==> src/rtl/router_pkg.sv <==
// Shared types and constants for the 1x3 router packet-sequencing controller.
package router_pkg;

    localparam int NUM_PORTS = 3;
    localparam int ADDR_W    = 2;
    localparam logic [ADDR_W-1:0] ADDR_INVALID = 2'b11;

    typedef enum logic [2:0] {
        DECODE_ADDRESS,
        LOAD_FIRST_DATA,
        LOAD_DATA,
        FIFO_FULL_STATE,
        LOAD_AFTER_FULL,
        LOAD_PARITY,
        CHECK_PARITY_ERROR,
        WAIT_TILL_EMPTY
    } state_t;

endpackage

==> src/rtl/router_fsm_ctrl.sv <==
// Packet-sequencing FSM: decodes the header address, waits for an empty target FIFO,
// and drives header/payload/parity load strobes. Moore outputs decode from state only.
module router_fsm_ctrl
    import router_pkg::*;
(
    input  logic              clk,
    input  logic              resetn,
    input  logic              pkt_valid,
    input  logic [ADDR_W-1:0] data_in,
    input  logic              fifo_full,
    input  logic              fifo_empty_0,
    input  logic              fifo_empty_1,
    input  logic              fifo_empty_2,
    input  logic              soft_reset_0,
    input  logic              soft_reset_1,
    input  logic              soft_reset_2,
    input  logic              parity_done,
    input  logic              low_packet_valid,
    output logic              detect_add,
    output logic              lfd_state,
    output logic              ld_state,
    output logic              laf_state,
    output logic              full_state,
    output logic              write_enb_reg,
    output logic              rst_int_reg,
    output logic              busy
);

    localparam int ADDR_SPAN = 1 << ADDR_W;

    state_t            state, state_nx;
    logic [ADDR_W-1:0] addr_q;

    // Padded to the full address span so an invalid address indexes a zero entry.
    logic [ADDR_SPAN-1:0] empty_pad, srst_pad;
    assign empty_pad = {{(ADDR_SPAN-NUM_PORTS){1'b0}}, fifo_empty_2, fifo_empty_1, fifo_empty_0};
    assign srst_pad  = {{(ADDR_SPAN-NUM_PORTS){1'b0}}, soft_reset_2, soft_reset_1, soft_reset_0};

    logic addr_ok, sel_empty, sel_srst;
    assign addr_ok   = data_in < ADDR_W'(NUM_PORTS);
    assign sel_empty = empty_pad[addr_q];
    assign sel_srst  = srst_pad[addr_q];

    always_ff @(posedge clk) begin
        if (!resetn) begin
            state  <= DECODE_ADDRESS;
            addr_q <= '0;
        end else begin
            state <= state_nx;
            if (state == DECODE_ADDRESS && state_nx != DECODE_ADDRESS)
                addr_q <= data_in;
        end
    end

    always_comb begin
        state_nx = state;
        if (state != DECODE_ADDRESS && sel_srst) begin
            state_nx = DECODE_ADDRESS;
        end else begin
            unique case (state)
                DECODE_ADDRESS:
                    if (pkt_valid && addr_ok)
                        state_nx = empty_pad[data_in] ? LOAD_FIRST_DATA : WAIT_TILL_EMPTY;
                LOAD_FIRST_DATA: state_nx = LOAD_DATA;
                // Full takes precedence over the end of payload.
                LOAD_DATA:
                    if (fifo_full)       state_nx = FIFO_FULL_STATE;
                    else if (!pkt_valid) state_nx = LOAD_PARITY;
                FIFO_FULL_STATE:
                    if (!fifo_full) state_nx = LOAD_AFTER_FULL;
                LOAD_AFTER_FULL:
                    if (parity_done)           state_nx = DECODE_ADDRESS;
                    else if (low_packet_valid) state_nx = LOAD_PARITY;
                    else                       state_nx = LOAD_DATA;
                LOAD_PARITY:        state_nx = CHECK_PARITY_ERROR;
                CHECK_PARITY_ERROR: state_nx = fifo_full ? FIFO_FULL_STATE : DECODE_ADDRESS;
                WAIT_TILL_EMPTY:
                    if (sel_empty) state_nx = LOAD_FIRST_DATA;
                default: state_nx = DECODE_ADDRESS;
            endcase
        end
    end

    always_comb begin
        detect_add    = (state == DECODE_ADDRESS);
        lfd_state     = (state == LOAD_FIRST_DATA);
        ld_state      = (state == LOAD_DATA);
        laf_state     = (state == LOAD_AFTER_FULL);
        full_state    = (state == FIFO_FULL_STATE);
        write_enb_reg = (state == LOAD_DATA) || (state == LOAD_PARITY) || (state == LOAD_AFTER_FULL);
        rst_int_reg   = (state == CHECK_PARITY_ERROR);
        busy          = !((state == DECODE_ADDRESS) || (state == LOAD_DATA));
    end

endmodule

==> config.mk <==
export PLATFORM = asap7
export DESIGN_NAME = router_fsm_ctrl
export DESIGN_NICKNAME = d
export VERILOG_FILES = /design/src/rtl/router_pkg.sv /design/src/rtl/router_fsm_ctrl.sv
export SDC_FILE = /design/constraint.sdc
export NUM_CORES = 1
export LEC_CHECK = 0
export ABC_CLOCK_PERIOD_IN_PS = 250
export BUFFER_PORTS_ARGS = -buffer_cell BUFx2_ASAP7_75t_R
export CAP_MARGIN = 30
export CORE_AREA = 1 1 5.1 5.3
export CORNER = BC
export CTS_BUF_LIST = BUFx8_ASAP7_75t_R
export CTS_CLUSTER_DIAMETER = 25
export DETAILED_ROUTE_END_ITERATION = 7
export DIE_AREA = 0 0 6.1 6.3
export GPL_TIMING_DRIVEN = 0
export PLACE_DENSITY_LB_ADDON = 0.08
export SLEW_MARGIN = 20
export SYNTH_ARGS = -nofsm -noshare
export SYNTH_HDL_FRONTEND = slang
export SYNTH_SLANG_ARGS = --single-unit
==> constraint.sdc <==
# times in ps, capacitances in fF
create_clock -name clk -period 250 [get_ports clk]
set_clock_uncertainty 15 [all_clocks]
set_input_delay 75 -clock clk [delete_from_list [all_inputs] [get_ports clk]]
set_output_delay 75 -clock clk [all_outputs]
set_load 3 [all_outputs]
==> asap7_excerpts/config.mk <==
# Excerpt of asap7/config.mk
# A value set with ?= is a default, which the design's own settings replace.
export DONT_USE_CELLS          = *x1p*_ASAP7* *xp*_ASAP7*
export DONT_USE_CELLS          += SDF* ICG*
export IO_PLACER_H             ?= M4
export IO_PLACER_V             ?= M5
export PLACE_DENSITY ?= 0.60
export MIN_ROUTING_LAYER       ?= M2
export MIN_CLK_ROUTING_LAYER   ?= M4
export MAX_ROUTING_LAYER       ?= M7
==> asap7_excerpts/tech.lef <==
# Excerpt of asap7/lef/asap7_tech_1x_201209.lef
LAYER M2
  TYPE ROUTING ;
  DIRECTION HORIZONTAL ;
  WIDTH 0.018 ;
  PITCH 0.045 0.036 ;
END M2
LAYER M3
  TYPE ROUTING ;
  DIRECTION VERTICAL ;
  PITCH 0.036 ;
  WIDTH 0.018 ;
END M3
LAYER M4
  TYPE ROUTING ;
  DIRECTION HORIZONTAL ;
  PITCH 0.048 ;
  WIDTH 0.024 ;
END M4
LAYER M5
  TYPE ROUTING ;
  DIRECTION VERTICAL ;
  PITCH 0.048 ;
  WIDTH 0.024 ;
END M5
LAYER M6
  TYPE ROUTING ;
  DIRECTION HORIZONTAL ;
  PITCH 0.064 ;
  WIDTH 0.032 ;
END M6
LAYER M7
  TYPE ROUTING ;
  DIRECTION VERTICAL ;
  PITCH 0.064 ;
  WIDTH 0.032 ;
  TYPE ROUTING ;
  DIRECTION VERTICAL ;
END M7
# Excerpt of asap7/lef/asap7sc7p5t_28_R_1x_220121a.lef
SITE asap7sc7p5t
  CLASS CORE ;
  SIZE 0.054 BY 0.270 ;
END asap7sc7p5t
==> asap7_excerpts/setRC.tcl <==
# Excerpt of asap7/setRC.tcl
# kohm/um and fF/um, for estimates until the routed wires are extracted.
set_layer_rc -layer M2 -resistance 4.62311E-02 -capacitance 1.84542E-01
set_layer_rc -layer M3 -resistance 3.63251E-02 -capacitance 1.53955E-01
set_layer_rc -layer M4 -resistance 2.03083E-02 -capacitance 1.89434E-01
set_layer_rc -layer M5 -resistance 1.93005E-02 -capacitance 1.71593E-01
set_layer_rc -layer M6 -resistance 1.18619E-02 -capacitance 1.76146E-01
set_layer_rc -layer M7 -resistance 1.25311E-02 -capacitance 1.47030E-01
set_wire_rc -signal -resistance 3.23151E-02 -capacitance 1.73323E-01
set_wire_rc -clock -resistance 5.13971E-02 -capacitance 1.44549E-01
==> asap7_excerpts/cells.lib <==
/* Parts of the Liberty data used for synthesis and timing (excerpt, values as in the source).
   Cells: for some kinds of gate, the type with the most total area after synthesis (run 1). Some
   cells of the worst setup path after synthesis (run 1) are included. Some of that path's arcs have
   their delay table, with only the index points near the path's slews and loads. Where several
   tables fit an arc's edges, the slowest sets its delay; tables that set no delay on this path are
   left out. Units and nominal conditions, the same in each file, are given once. Other cells,
   attributes and tables are omitted. */
/* asap7/lib/NLDM/asap7sc7p5t_AO_RVT_FF_nldm_211120.lib.gz */
library (asap7sc7p5t_AO_RVT_FF_nldm_211120) {
  delay_model : table_lookup;
  capacitive_load_unit (1,ff);
  leakage_power_unit : "1pW";
  time_unit : "1ps";
  voltage_unit : "1V";
  nom_temperature : 0;
  nom_voltage : 0.77;
  operating_conditions (PVT_0P77V_0C) {
    process : 1;
    temperature : 0;
    voltage : 0.77;
  }
  lu_table_template (delay_template_7x7_x1) {
    variable_1 : input_net_transition;
    variable_2 : total_output_net_capacitance;
  }
  cell (AO21x1_ASAP7_75t_R) {
    area : 0.08748;
    pin (Y) {
      direction : output;
      function : "(A1 * A2) + (B)";
      max_capacitance : 46.08;
      timing () {
        related_pin : "B";
        timing_sense : positive_unate;
        timing_type : combinational;
        when : "(!A1 * A2)";
        cell_rise (delay_template_7x7_x1) {
          index_1 ("10, 20, 40");
          index_2 ("2.88, 5.76, 11.52");
          values ( \
            "17.8686, 25.4949, 40.6422", \
            "20.0729, 27.7224, 42.8609", \
            "22.9151, 30.5959, 45.7958" \
          );
        }
      }
    }
    pin (A1) {
      direction : input;
      capacitance : 0.620008;
    }
    pin (A2) {
      direction : input;
      capacitance : 0.634173;
    }
    pin (B) {
      direction : input;
      capacitance : 0.634463;
    }
  }
  cell (AOI21x1_ASAP7_75t_R) {
    area : 0.11664;
    leakage_power () {
      value : 80.7926;
    }
    pin (Y) {
      direction : output;
      function : "(!A1 * !B) + (!A2 * !B)";
      max_capacitance : 23.04;
    }
    pin (A1) {
      direction : input;
      capacitance : 1.23979;
    }
    pin (A2) {
      direction : input;
      capacitance : 1.08977;
    }
    pin (B) {
      direction : input;
      capacitance : 1.24162;
    }
  }
}
/* asap7/lib/NLDM/asap7sc7p5t_INVBUF_RVT_FF_nldm_220122.lib.gz */
library (asap7sc7p5t_INVBUF_RVT_FF_nldm_211120) {
  lu_table_template (delay_template_7x7_x1) {
    variable_1 : input_net_transition;
    variable_2 : total_output_net_capacitance;
  }
  cell (BUFx2_ASAP7_75t_R) {
    area : 0.0729;
    pin (Y) {
      direction : output;
      function : "A";
      max_capacitance : 92.16;
      timing () {
        related_pin : "A";
        timing_sense : positive_unate;
        timing_type : combinational;
        cell_fall (delay_template_7x7_x1) {
          index_1 ("10, 20");
          index_2 ("2.88, 5.76, 11.52, 23.04");
          values ( \
            "17.2451, 21.0313, 27.9712, 41.4448", \
            "20.3794, 24.1683, 31.066, 44.5322" \
          );
        }
      }
    }
    pin (A) {
      direction : input;
      capacitance : 0.577042;
    }
  }
  cell (INVx1_ASAP7_75t_R) {
    area : 0.04374;
    pin (Y) {
      direction : output;
      function : "!A";
      max_capacitance : 46.08;
      timing () {
        related_pin : "A";
        timing_sense : negative_unate;
        timing_type : combinational;
        cell_rise (delay_template_7x7_x1) {
          index_1 ("20, 40");
          index_2 ("0.72, 1.44, 2.88");
          values ( \
            "8.68634, 11.5546, 16.0743", \
            "11.5826, 15.3862, 21.4407" \
          );
        }
      }
    }
    pin (A) {
      direction : input;
      capacitance : 0.683716;
    }
  }
}
/* asap7/lib/NLDM/asap7sc7p5t_OA_RVT_FF_nldm_211120.lib.gz */
library (asap7sc7p5t_OA_RVT_FF_nldm_211120) {
  cell (OA211x2_ASAP7_75t_R) {
    area : 0.11664;
    leakage_power () {
      value : 109.87;
    }
    pin (Y) {
      direction : output;
      function : "(A1 * B * C) + (A2 * B * C)";
      max_capacitance : 92.16;
    }
    pin (A1) {
      direction : input;
      capacitance : 0.541166;
    }
    pin (A2) {
      direction : input;
      capacitance : 0.570419;
    }
    pin (B) {
      direction : input;
      capacitance : 0.437017;
    }
    pin (C) {
      direction : input;
      capacitance : 0.447261;
    }
  }
}
/* asap7/lib/NLDM/asap7sc7p5t_SIMPLE_RVT_FF_nldm_211120.lib.gz */
library (asap7sc7p5t_SIMPLE_RVT_FF_nldm_250407) {
  lu_table_template (delay_template_7x7) {
    variable_1 : input_net_transition;
    variable_2 : total_output_net_capacitance;
  }
  cell (AND3x1_ASAP7_75t_R) {
    area : 0.08748;
    pin (Y) {
      direction : output;
      function : "(A * B * C)";
      max_capacitance : 46.08;
      timing () {
        related_pin : "B";
        timing_sense : positive_unate;
        timing_type : combinational;
        cell_rise (delay_template_7x7) {
          index_1 ("5, 10, 20");
          index_2 ("1.44, 2.88, 5.76, 11.52");
          values ( \
            "19.377, 23.8259, 31.8249, 47.072", \
            "20.3156, 24.7689, 32.771, 48.0234", \
            "22.1907, 26.653, 34.652, 49.9277" \
          );
        }
      }
    }
    pin (A) {
      direction : input;
      capacitance : 0.653322;
    }
    pin (B) {
      direction : input;
      capacitance : 0.612447;
    }
    pin (C) {
      direction : input;
      capacitance : 0.645417;
    }
  }
}
/* asap7/lib/NLDM/asap7sc7p5t_SEQ_RVT_FF_nldm_220123.lib */
library (asap7sc7p5t_SEQ_RVT_FF_nldm_220123) {
  lu_table_template (delay_template_7x7) {
    variable_1 : input_net_transition;
    variable_2 : total_output_net_capacitance;
  }
  cell (DFFHQNx1_ASAP7_75t_R) {
    area : 0.2916;
    leakage_power () {
      value : 150.698;
    }
    pin (QN) {
      direction : output;
      function : "IQN";
      max_capacitance : 46.08;
      timing () {
        related_pin : "CLK";
        timing_sense : non_unate;
        timing_type : rising_edge;
        cell_fall (delay_template_7x7) {
          index_1 ("5, 10");
          index_2 ("0.72, 1.44");
          values ( \
            "32.221, 35.789", \
            "33.746, 37.3171" \
          );
        }
      }
    }
    pin (CLK) {
      direction : input;
      capacitance : 0.52201;
    }
    pin (D) {
      direction : input;
      capacitance : 0.62135;
    }
    ff (IQN,IQNN) {
      clocked_on : "CLK";
      next_state : "!D";
    }
  }
}
# == Word-level counts from Yosys, hierarchy flattened ==
# Cells that the tools add are included.
# totals
inputBits,14
reg_bits,5
output_inout_bits,8
# op_classes
reduce_logical,10
n_lt_le_gt_ge,3
mux,17
n_eq_ne,7
# ops
operator,n
$mux 3,9
$pmux 3 s8,1
$eq 3x3->1 const B,4
$bmux 1 s2,3
$eq 3x2->1 const B,2
$lt 2x3->1 const B,2
$reduce_bool 3->1,2
$eq 3x1->1 const B,1
$logic_and 1x1->1,3
$logic_not 3->1,1
$logic_or 1x1->1,3
$mux 1,3
$lt 2x2->1 const B,1
$mux 2,1
$logic_not 1->1,1

# == Depth between registers and ports, before layout ==
# Gate-level depths: netlist (run 1).
# depth
ltp_word,8
mapped_depth,7
depth_no_buf,5

# == Worst setup path after synthesis (run 1) ==
# OpenSTA, ideal clock, no wires.
# synth_timing
path_kind,reg-to-output
startpoint,reg state[1]
endpoint,out write_enb_reg
arrival_ps,120.6
n_path_buf,1
path_stages_with_launch,5
required_ps,160.0
path_slack_ps,39.4
cell_sequence,DFFHQNx1 -> BUFx2 -> INVx1 -> AND3x1 -> AO21x1
# synth_between
elab_chain_cells,3
word_cells_on_any_way,5
cone_classes,eq/ne: 3; reduce/logical: 2
# synth_lines
item,line,source
from (decl),router_fsm_ctrl.sv:31,"state_t state, state_nx;"
from (signal assigned),router_fsm_ctrl.sv:49,state <= state_nx;
$eq 3x2->1,-,
via ld_state,router_fsm_ctrl.sv:21,"output logic ld_state,"
$logic_or 1x1->1 (2 in series),router_fsm_ctrl.sv:90,write_enb_reg = (state == LOAD_DATA) || (state == LOAD_PARITY) || (state == LOAD_AFTER_FULL);
to (decl),router_fsm_ctrl.sv:24,"output logic write_enb_reg,"
# The timed path passes the listed nets, and every way through them passes these cells.

# == Worst setup path in the final report (run 1) ==
# layout_timing
startpoint,reg state[1]
endpoint,out write_enb_reg
# layout_between
elab_chain_cells,3
word_cells_on_any_way,5
cone_classes,eq/ne: 3; reduce/logical: 2
# layout_lines
item,line
$eq 3x2->1 / $eq 3x3->1 (equally long branches),router_fsm_ctrl.sv:90
$logic_or 1x1->1,router_fsm_ctrl.sv:90
$logic_or 1x1->1 *,router_fsm_ctrl.sv:90
# Every way passes the cells marked *; elsewhere a longest branch is shown, timed or not.

# == Use of the excerpt's cells after synthesis (run 1) ==
# synth_cells_by_type
lib_cell,n,area_um2
DFFHQNx1,5,1.458
AOI21x1,7,0.816
OA211x2,6,0.700
AND3x1,6,0.525
AO21x1,5,0.437
INVx1,9,0.394
BUFx2,2,0.146
other types (11),23,2.449
total,63,6.926

# == Cell delays on the worst setup path before layout (run 1) ==
# OpenSTA, ideal clock, no wires.
# synth_launch
path_kind,reg-to-output
launch_clk_at_ps,0.0
# synth_path_arcs
lib_cell,arc,edge_in_out,input_slew_ps,fanout,load_cap_fF,cell_delay_ps
DFFHQNx1,CLK to QN,rise to fall,0.0,2,1.18,33.0
BUFx2,A to Y,fall to fall,15.7,10,7.68,25.1
INVx1,A to Y,fall to rise,22.0,3,1.84,13.2
AND3x1,B to Y,rise to rise,16.5,2,3.63,28.1
AO21x1,B to Y,rise to rise,25.9,1,3.00,21.2
# synth_path_end
arrival_ps,120.6
required_ps,160.0
path_slack_ps,39.4

==> results of run 1 <==
## how the worst max path moves through the flow
stage	startpoint	endpoint	slack (ps)
floorplan	state[1]	write_enb_reg	39
global placement	state[1]	write_enb_reg	36
detailed placement	state[1]	write_enb_reg	35
CTS	state[1]	write_enb_reg	2
global route	state[1]	write_enb_reg	2
finish	state[1]	write_enb_reg	7
## worst max-delay path, stage by stage (launching register included)
cell      delay, ps
DFFHQNx1         36
BUFx3            22
INVx1            13
AND3x1           21
AO21x1           12
BUFx2            16
## flip-flops by register name, indices dropped and copies added, names as in the netlist
name and count:
addr_q 2, state 3
## kinds of logic after synthesis
family	share of synthesized area (%)
simple gates	28.6
flops	21.1
buf+inv	12.0
compound gates	38.3
## cell usage in the layout (no fill, tap or decap)
master,instances
AND2x2,3
AND3x1,6
AO21x1,5
AO221x1,1
AOI21x1,7
BUFx2,22
BUFx3,1
BUFx6f,2
BUFx8,3
DFFHQNx1,5
INVx1,10
NAND2x1,4
NAND2x2,1
NOR2x1,1
NOR2x2,1
OA211x2,6
OA21x2,2
OAI21x1,3
OR3x1,3
OR4x1,2
## routing by layer
metal	vias up	wire length, um	global-route usage, %
M4	17	14	2.06
M6	0	0	0
M2	321	47	9.24
M1	270	-	-
M3	31	63	8.95
M5	0	13	4.24
M7	-	0	0
## synthesized netlist by cell type
cell type,n
OR4x1,2
OR3x1,3
BUFx2,2
INVx1,9
NOR2x2,1
DFFHQNx1,5
NAND2x1,4
NOR2x1,1
AO21x1,5
AOI21x1,7
AND2x2,3
OAI21x1,3
NAND2x2,1
AND3x1,6
OA21x2,2
OA211x2,6
AO221x1,1
BUFx6f,2
## power breakdown
| part | switching [W] | internal (W) |
|---|---|---|
| registers | 0.00000503 | 0.0000403 |
| clock network | 0.0000146 | 0.0000548 |
| logic | 0.0000615 | 0.0000550 |
| total | 0.0000811 | 0.000150 |
## cell type report
cell class                      instances  area [um2]
Clock buffer                            3       0.525
Sequential cell                         5        1.46
Clock inverter                          1      0.0437
Tap cell                               30       0.875
Multi-Input combinational cell         45        4.64
Inverter                                9       0.394
Timing Repair Buffer                   21        1.53
Buffer                                  4       0.452
Fill cell                             120        6.49
## through the flow
stage / hold WS (ps) / power [W]
floorplan: 45.4 / 0.000137
global placement: 48.8 / 0.000162
detailed placement: 49.1 / 0.000163
CTS: 46.9 / 0.000232
global route: 47.6 / 0.000239
finish: 46.8 / 0.000231
## timing repair
item,4_1_cts,5_1_grt
endpoints found under the setup margin,0,1
hold endpoints to repair,0,0
resized for setup,0,1
==> impl_metrics.yaml, run 1 <==
drt:
  drtAntennaViolNets: 0
  drc: 0
  routed_wl_um: 139
  drt_pass1_iterations: 2
  num_vias: 639
  drtIter0Drc: 4
  routed_via_density: 5.42
  drt-wirelength-per-cell_um: 1.18
die:
  die-area_um2: 38.4
  rows: 15
  dieHeight_um: 6.30
  initial_core_util_pct: 42.2
  io-pin-count: 22
  die_w_um: 6.10
  placeableCoreArea_um2: 16.4
synthesis:
  yosysTopAreaCell: "DFFHQNx1"
  yosysSeqAreaShare_pct: 21.1
  synthCells: 63
  synth_seq_cells: 5
  synth_top_area_share_pct: 21.1
  synthesis.nets: 77
  syn_avg_cell_area_um2: 0.110
  ys_warn_count: 1
  synth_area_um2: 6.93
  synthTopCellsByArea: "DFFHQNx1 21%, AOI21x1 12%, OA211x2 10%"
  synth.distinct_cells: 18
clock_tree:
  clock_tree.buffer_depth: 2
  cts_buffers: 3
  clock_latency_ps: 31
  holdBufCountCts: 0
  cts_setup_buffers: 0
  clock_sinks: 5
  clkTransAtPathRegs_ps: 7
  cts_root_buf: "BUFx8"
  cts.htree.levels: 1
  cts_tree: "built"
hold_path:
  worstHoldStart: "resetn"
  worstHoldEndpoint: "state[2]"
  hold_class: "primary input to flip-flop"
  hold_path_depth: 3
global_routing:
  grt-ovfl-total: 0
  grt_pass1_wl_um: 243
  grt_start_max_net_pins: 11
  grt_pass1_vias: 670
  track_usage_pct: 4.95
critical_path:
  worstSetupEndpointType: "primary output"
  critPathMaxFanout: 10
  reg2reg_to: "state[0]"
  arrival_ps: 153
  start_kind: "flip-flop"
  cp.required_ps: 160
  reg2reg_depth: 7
  worstSetupPathType: "flip-flop to primary output"
  r2r_setup_slack_ps: 71
  r2r_start: "state[0]"
sta:
  drv_slew: 0
  slew_headroom_pct: 87.5
  period_share_pct: 97.1
  hold_viol_final: 0
  tightest_slew_ps: 40.2
  fin_tns_setup_ps: 0
  setup_viol: 0
  grt_setup_unrepaired: "false"
  fin_ws_ps: 7.35
  fmax_ghz: 4.12
  finalCriticalPeriod_ps: 243
finish:
  stdcell_area_um2: 9.91
  fin_cells: 118
  synthToLayoutAreaGrowth_pct: 43.1
  antenna_cells: 0
  fin_nets: 103
  finish.utilization_pct: 60.4
  drive_gt1_share_pct: 46.6
placed_design:
  numPortBuffers: 21
  placedCellCount: 114
  hpwl_um: 120
  gp_congestion: 0.498
  placed_cell_area_um2: 9.33
  pre_cts_slack_ps: 35.1
pwr:
  powerDensity_mw_per_mm2: 23300
  irDropWorstVdd_mv: 5.18
  cellLeakagePower_nw: 6.02
status:
  status: "completed"
job:
  cap_violations: 0
No activity file was read; power rests on OpenSTA's default activity.
==> run 2: changes to the inputs <==
- ABC_AREA: unset -> 1
- CORE_AREA: 1 1 5.1 5.3 -> unset
- CORE_MARGIN: unset -> 1
- CORE_UTILIZATION: unset -> 53
- DIE_AREA: 0 0 6.1 6.3 -> unset
==> run 2 against run 1 <==
Net effect: utilization grew 18 points; maximum frequency is essentially flat; via count up 4.4%; first-iteration DRC count decreased by 50%; sequential power up 16%; die area is 2.9% lower; flip-flop and latch count did not move; critical path type unchanged; largest cell class unchanged; critical path depth stayed put; wire length rose by 7.2%; non-clock buffer count unchanged.
==> impl_metrics.yaml, run 2 <==
status:
  status: "completed"
pwr:
  cellLeakagePower_nw: 7.55
  intPower_w: 0.000190
  p_switching_w: 0.000149
  combPwrFrac_pct: 64.2
  power.total_w: 0.000339
  swShare_pct: 43.9
  pwr-share-seq_pct: 15.5
  p_clk_share_pct: 20.3
  irDropWorstVdd_mv: 8.58
  powerDensity_mw_per_mm2: 28300
die:
  io-pin-count: 22
  initial_core_util_pct: 58.5
  die-area_um2: 37.3
  rows: 14
  dieHeight_um: 6.11
  placeableCoreArea_um2: 15.3
  die_w_um: 6.11
finish:
  top_regs: "state: 3 flops, addr_q: 2 flops"
  finish.utilization_pct: 78.3
  fin_nets: 119
  stdcell_area_um2: 12.0
  fin_cells: 132
  synthToLayoutAreaGrowth_pct: 33.9
  top_register: "state"
  antenna_cells: 0
  drive_gt1_share_pct: 40.4
  layout_commonest_cell: "BUFx2"
  most-common-layout-cells: "22 x BUFx2, 15 x INVx1, 9 x NOR2x1"
  largest_reg_flops: 3
synthesis:
  synthCells: 79
  yosysTopAreaCell: "DFFHQNx1"
  synth.distinct_cells: 23
  synth_seq_cells: 5
  ys_warn_count: 1
  syn_avg_cell_area_um2: 0.113
  synthesis.nets: 93
  synthTopCellsByArea: "DFFHQNx1 16%, AOI21x1 10%, OAI21x1 9.1%"
  synth-async-reset-ratio_pct: 0
  synthTopCellsByCount: "14 x INVx1, 9 x NAND2x1, 9 x NOR2x1"
  yosysMostFrequentCell: "INVx1"
  yosysSeqAreaShare_pct: 16.3
  synth_top_area_share_pct: 16.3
  synth_ff_type: "DFFHQNx1"
  synth_area_um2: 8.95
critical_path:
  r2r_setup_slack_ps: 93
  worstSetupPathType: "flip-flop to primary output"
  reg2reg_to: "addr_q[1]"
  reg2reg_depth: 6
  cp.required_ps: 160
  r2r_start: "state[1]"
  critPathMaxFanout: 8
  start_kind: "flip-flop"
  worstSetupEndpointType: "primary output"
  arrival_ps: 153
placed_design:
  hpwl_um: 138
  placedCellCount: 128
  placed_cell_area_um2: 11.3
  numPortBuffers: 21
  gp_congestion: 0.503
global_routing:
  grt_start_max_net_pins: 9
  grt_pass1_vias: 752
  grt-ovfl-total: 0
  track_usage_pct: 5.84
  grt_pass1_wl_um: 276
drt:
  drtIter0Drc: 2
  drt_pass1_iterations: 3
  drtAntennaViolNets: 0
  routed_via_density: 5.05
  num_vias: 667
  drc: 0
  routed_wl_um: 149
  drt-wirelength-per-cell_um: 1.13
hold_path:
  worstHoldEndpoint: "addr_q[0]"
  worstHoldStart: "resetn"
  hold_class: "primary input to flip-flop"
  hold_path_depth: 3
clock_tree:
  cts_setup_buffers: 0
  holdBufCountCts: 0
  clock_tree.buffer_depth: 2
  clock_sinks: 5
  cts_buffers: 3
  cts_tree: "built"
  cts_root_buf: "BUFx8"
  clock_latency_ps: 31
  cts.htree.levels: 1
  clkTransAtPathRegs_ps: 7
  cts_resized: 0
sta:
  drv_slew: 0
  slew_headroom_pct: 85.9
  finalCriticalPeriod_ps: 243
  fin_tns_setup_ps: 0
  period_share_pct: 97.1
  grt_setup_unrepaired: "false"
  setup_viol: 0
  tightest_slew_ps: 45.2
  fmax_ghz: 4.12
  hold_viol_final: 0
job:
  cap_violations: 0
[run 2: cell types whose count changed after synthesis, sizes merged, moves of 5 or more]
cell and change:
INV +6, NOR2 +10, NOR3 +5, OA211 -6
NAND2 +6
[run 2: critical path, stage by stage (launching register included)]
cell      delay, ps
DFFHQNx1         36
BUFx6f           19
INVx2            12
NOR3x1           14
OR3x1            22
BUFx2            17
[run 2: layer usage]
metal / up-vias / wire [um] / global-route usage (%)
M4: 12 / 10 / 1.42
M7: - / 0 / 0
M6: 0 / 0 / 0
M3: 26 / 67 / 11.2
M1: 297 / - / -
M5: 0 / 13 / 4.13
M2: 332 / 57 / 12.0
[run 2: per-stage QoR]
step	hold WS [ps]	setup WS [ps]
5_1_grt	44.2	0.441
6_report	43.6	7.30
2_1_floorplan	43.4	44.7
4_1_cts	43.6	2.82
3_5_place_dp	48.3	36.0
3_3_place_gp	47.1	36.6
[run 2: final cells by class]
type                    count  area, um2
plain buffers               4      0.510
well taps                  28      0.816
flip-flops and latches      5       1.46
fillers                   100       3.32
inverters                  15      0.671
clock buffers               3      0.525
multi-input cells          55       6.43
clock inverters             1     0.0437
repair buffers             21       1.53
[run 2: logic make-up after synthesis]
| family | count (synthesis) | share of synthesized area [%] |
|---|---|---|
| AND/OR/NAND/NOR | 34 | 43.6 |
| AO/OA/AOI/OAI | 21 | 27.5 |
| buffers and inverters | 19 | 12.5 |
| flip-flops | 5 | 16.3 |
[run 2: worst max-delay path by stage]
stage                  start            end  slack, ps  cells past startpoint
floorplan           state[0]  write_enb_reg         45                      4
global placement    state[1]  write_enb_reg         37                      5
detailed placement  state[1]  write_enb_reg         36                      5
CTS                 state[1]  write_enb_reg          3                      5
global route        state[1]  write_enb_reg        0.4                      5
finish              state[1]  write_enb_reg          7                      5
[run 2: power by group through the flow]
| stage | registers (W) | logic [W] | clock network, W |
|---|---|---|---|
| after floorplan | 0.0000522 | 0.000179 | 0 |
| after global placement | 0.0000526 | 0.000213 | 0 |
| after detailed placement | 0.0000527 | 0.000215 | 0 |
| after CTS | 0.0000520 | 0.000215 | 0.0000694 |
| after global routing | 0.0000529 | 0.000229 | 0.0000723 |
| final | 0.0000526 | 0.000218 | 0.0000689 |
==> run 3: changes to the inputs <==
- PLACE_DENSITY: unset -> 0.81
- PLACE_DENSITY_LB_ADDON: 0.08 -> unset
==> run 3 against run 2 <==
Net effect: die area unchanged; clock-buffer cell count is the same; sequential share of layout area hardly changed; combinational power hardly changed; largest cell class unchanged; non-clock buffer count is the same; sequential power hardly changed; utilization is 0.19 points lower; total power is 0.20% lower; cell count stayed put; maximum frequency is 1.2% lower; wire length unchanged.
==> impl_metrics.yaml, run 3 (synthesized netlist as in run 2, its figures left out) <==
status:
  status: "completed"
sta:
  drv_slew: 0
  fin_tns_setup_ps: 0
  setup_viol: 0
  slew_headroom_pct: 86.0
  period_share_pct: 98.2
  finalCriticalPeriod_ps: 246
  tightest_slew_ps: 44.7
  grt_setup_unrepaired: "false"
  hold_viol_final: 0
  fin_ws_ps: 4.38
  fmax_ghz: 4.07
critical_path:
  worstSetupEndpointType: "primary output"
  reg2reg_depth: 6
  cp_slowest_cell: "DFFHQNx1"
  worstSetupPathType: "flip-flop to primary output"
  critPathMaxFanout: 8
  cp.required_ps: 160
  r2r_setup_slack_ps: 90
  worstSetupStartpoint: "state[1]"
  r2r_start: "state[1]"
  reg2reg_to: "addr_q[1]"
  start_kind: "flip-flop"
  arrival_ps: 156
  path_cells: "BUFx4f, INVx2, NOR3x1, OR3x1, BUFx2"
  slowest_delay_ps: 35
die:
  rows: 14
  io-pin-count: 22
  dieHeight_um: 6.11
  placeableCoreArea_um2: 15.3
  initial_core_util_pct: 58.5
  die_w_um: 6.11
  die-area_um2: 37.3
pwr:
  pwr-share-seq_pct: 15.4
  combPwrFrac_pct: 64.3
  cellLeakagePower_nw: 7.47
  intPower_w: 0.000188
  p_clk_share_pct: 20.2
  p_switching_w: 0.000150
  irDropWorstVdd_mv: 7.09
  swShare_pct: 44.4
  powerDensity_mw_per_mm2: 28300
global_routing:
  grt-ovfl-total: 0
  grt_start_max_net_pins: 9
  grt_pass1_vias: 682
  track_usage_pct: 5.32
  grt_pass1_wl_um: 248
drt:
  drt_pass1_iterations: 2
  drc: 0
  drtAntennaViolNets: 0
  drtIter0Drc: 18
  num_vias: 673
  drt-wirelength-per-cell_um: 1.13
  routed_via_density: 5.10
  routed_wl_um: 149
clock_tree:
  cts_buffers: 3
  clock_latency_ps: 31
  clock_sinks: 5
  cts.htree.levels: 1
  cts_setup_buffers: 0
  holdBufCountCts: 0
  clkTransAtPathRegs_ps: 7
  cts_root_buf: "BUFx8"
  clock_tree.buffer_depth: 2
  cts_tree: "built"
  cts_resized: 0
finish:
  fin_cells: 132
  drive_gt1_share_pct: 40.4
  largest_reg_flops: 3
  top_regs: "state: 3 flops, addr_q: 2 flops"
  most-common-layout-cells: "22 x BUFx2, 15 x INVx1, 9 x NOR2x1"
  n_fill_cell: 93
  layout_commonest_cell: "BUFx2"
  synthToLayoutAreaGrowth_pct: 33.6
  top_register: "state"
  antenna_cells: 0
  fin_nets: 119
placed_design:
  numPortBuffers: 21
  placedCellCount: 128
  gp_congestion: 0.477
  pre_cts_slack_ps: 34.6
  hpwl_um: 134
hold_path:
  hold_path_depth: 3
  worstHoldStart: "resetn"
  worstHoldEndpoint: "addr_q[0]"
  hold_class: "primary input to flip-flop"
job:
  cap_violations: 0
-- run 3: how the worst max path moves through the flow --
stage               slack [ps]       endpoint
floorplan                   45  write_enb_reg
global placement            36  write_enb_reg
detailed placement          35  write_enb_reg
CTS                          2  write_enb_reg
global route               0.5  write_enb_reg
finish                       4  write_enb_reg
-- run 3: through the flow --
| stage | total power, W | area, um2 | hold slack [ps] | util (%) |
|---|---|---|---|---|
| after floorplan | 0.000231 | 8.95 | 43.4 | - |
| after global placement | 0.000266 | 11.3 | 47.8 | 73.8 |
| after detailed placement | 0.000268 | 11.3 | 47.2 | 73.8 |
| after CTS | 0.000337 | 11.9 | 44.3 | 77.5 |
| after global routing | 0.000350 | 12.0 | 45.3 | 78.1 |
| final | 0.000339 | 12.0 | 44.1 | 78.1 |
-- run 3: power by group through the flow --
| stage | sequential (W) | clock (W) | combinational (W) |
|---|---|---|---|
| 2_1_floorplan | 0.0000522 | 0 | 0.000179 |
| 5_1_grt | 0.0000528 | 0.0000705 | 0.000226 |
| 3_5_place_dp | 0.0000528 | 0 | 0.000215 |
| 6_report | 0.0000523 | 0.0000685 | 0.000218 |
| 4_1_cts | 0.0000521 | 0.0000690 | 0.000216 |
| 3_3_place_gp | 0.0000527 | 0 | 0.000213 |
-- run 3: cell type report --
| class | instances | area (um2) | share of cell area [%] |
|---|---|---|---|
| clock buffer | 3 | 0.525 | 4.39 |
| buffer | 4 | 0.481 | 4.02 |
| inverter | 15 | 0.671 | 5.61 |
| sequential | 5 | 1.46 | 12.2 |
| multi-input combinational | 55 | 6.43 | 53.8 |
| timing repair buffer | 21 | 1.53 | 12.8 |
| clock inverter | 1 | 0.0437 | 0.366 |
| tap | 28 | 0.816 | 6.83 |
-- run 3: per-layer routing --
layer  global-route usage, %  wire (um)  up-vias
M1                         -          -      297
M6                         0          0        0
M7                         0          0        -
M4                      1.18          9       15
M3                      10.4         71       27
M5                      3.40         11        0
M2                      11.0         56      334
-- run 3: worst max-delay path: cells and delay by family, from the launching register on --
kind | cells | cell delay [ps]
buffers and inverters | 3 | 52
DFF | 1 | 35
and+or+nand+nor | 2 | 36
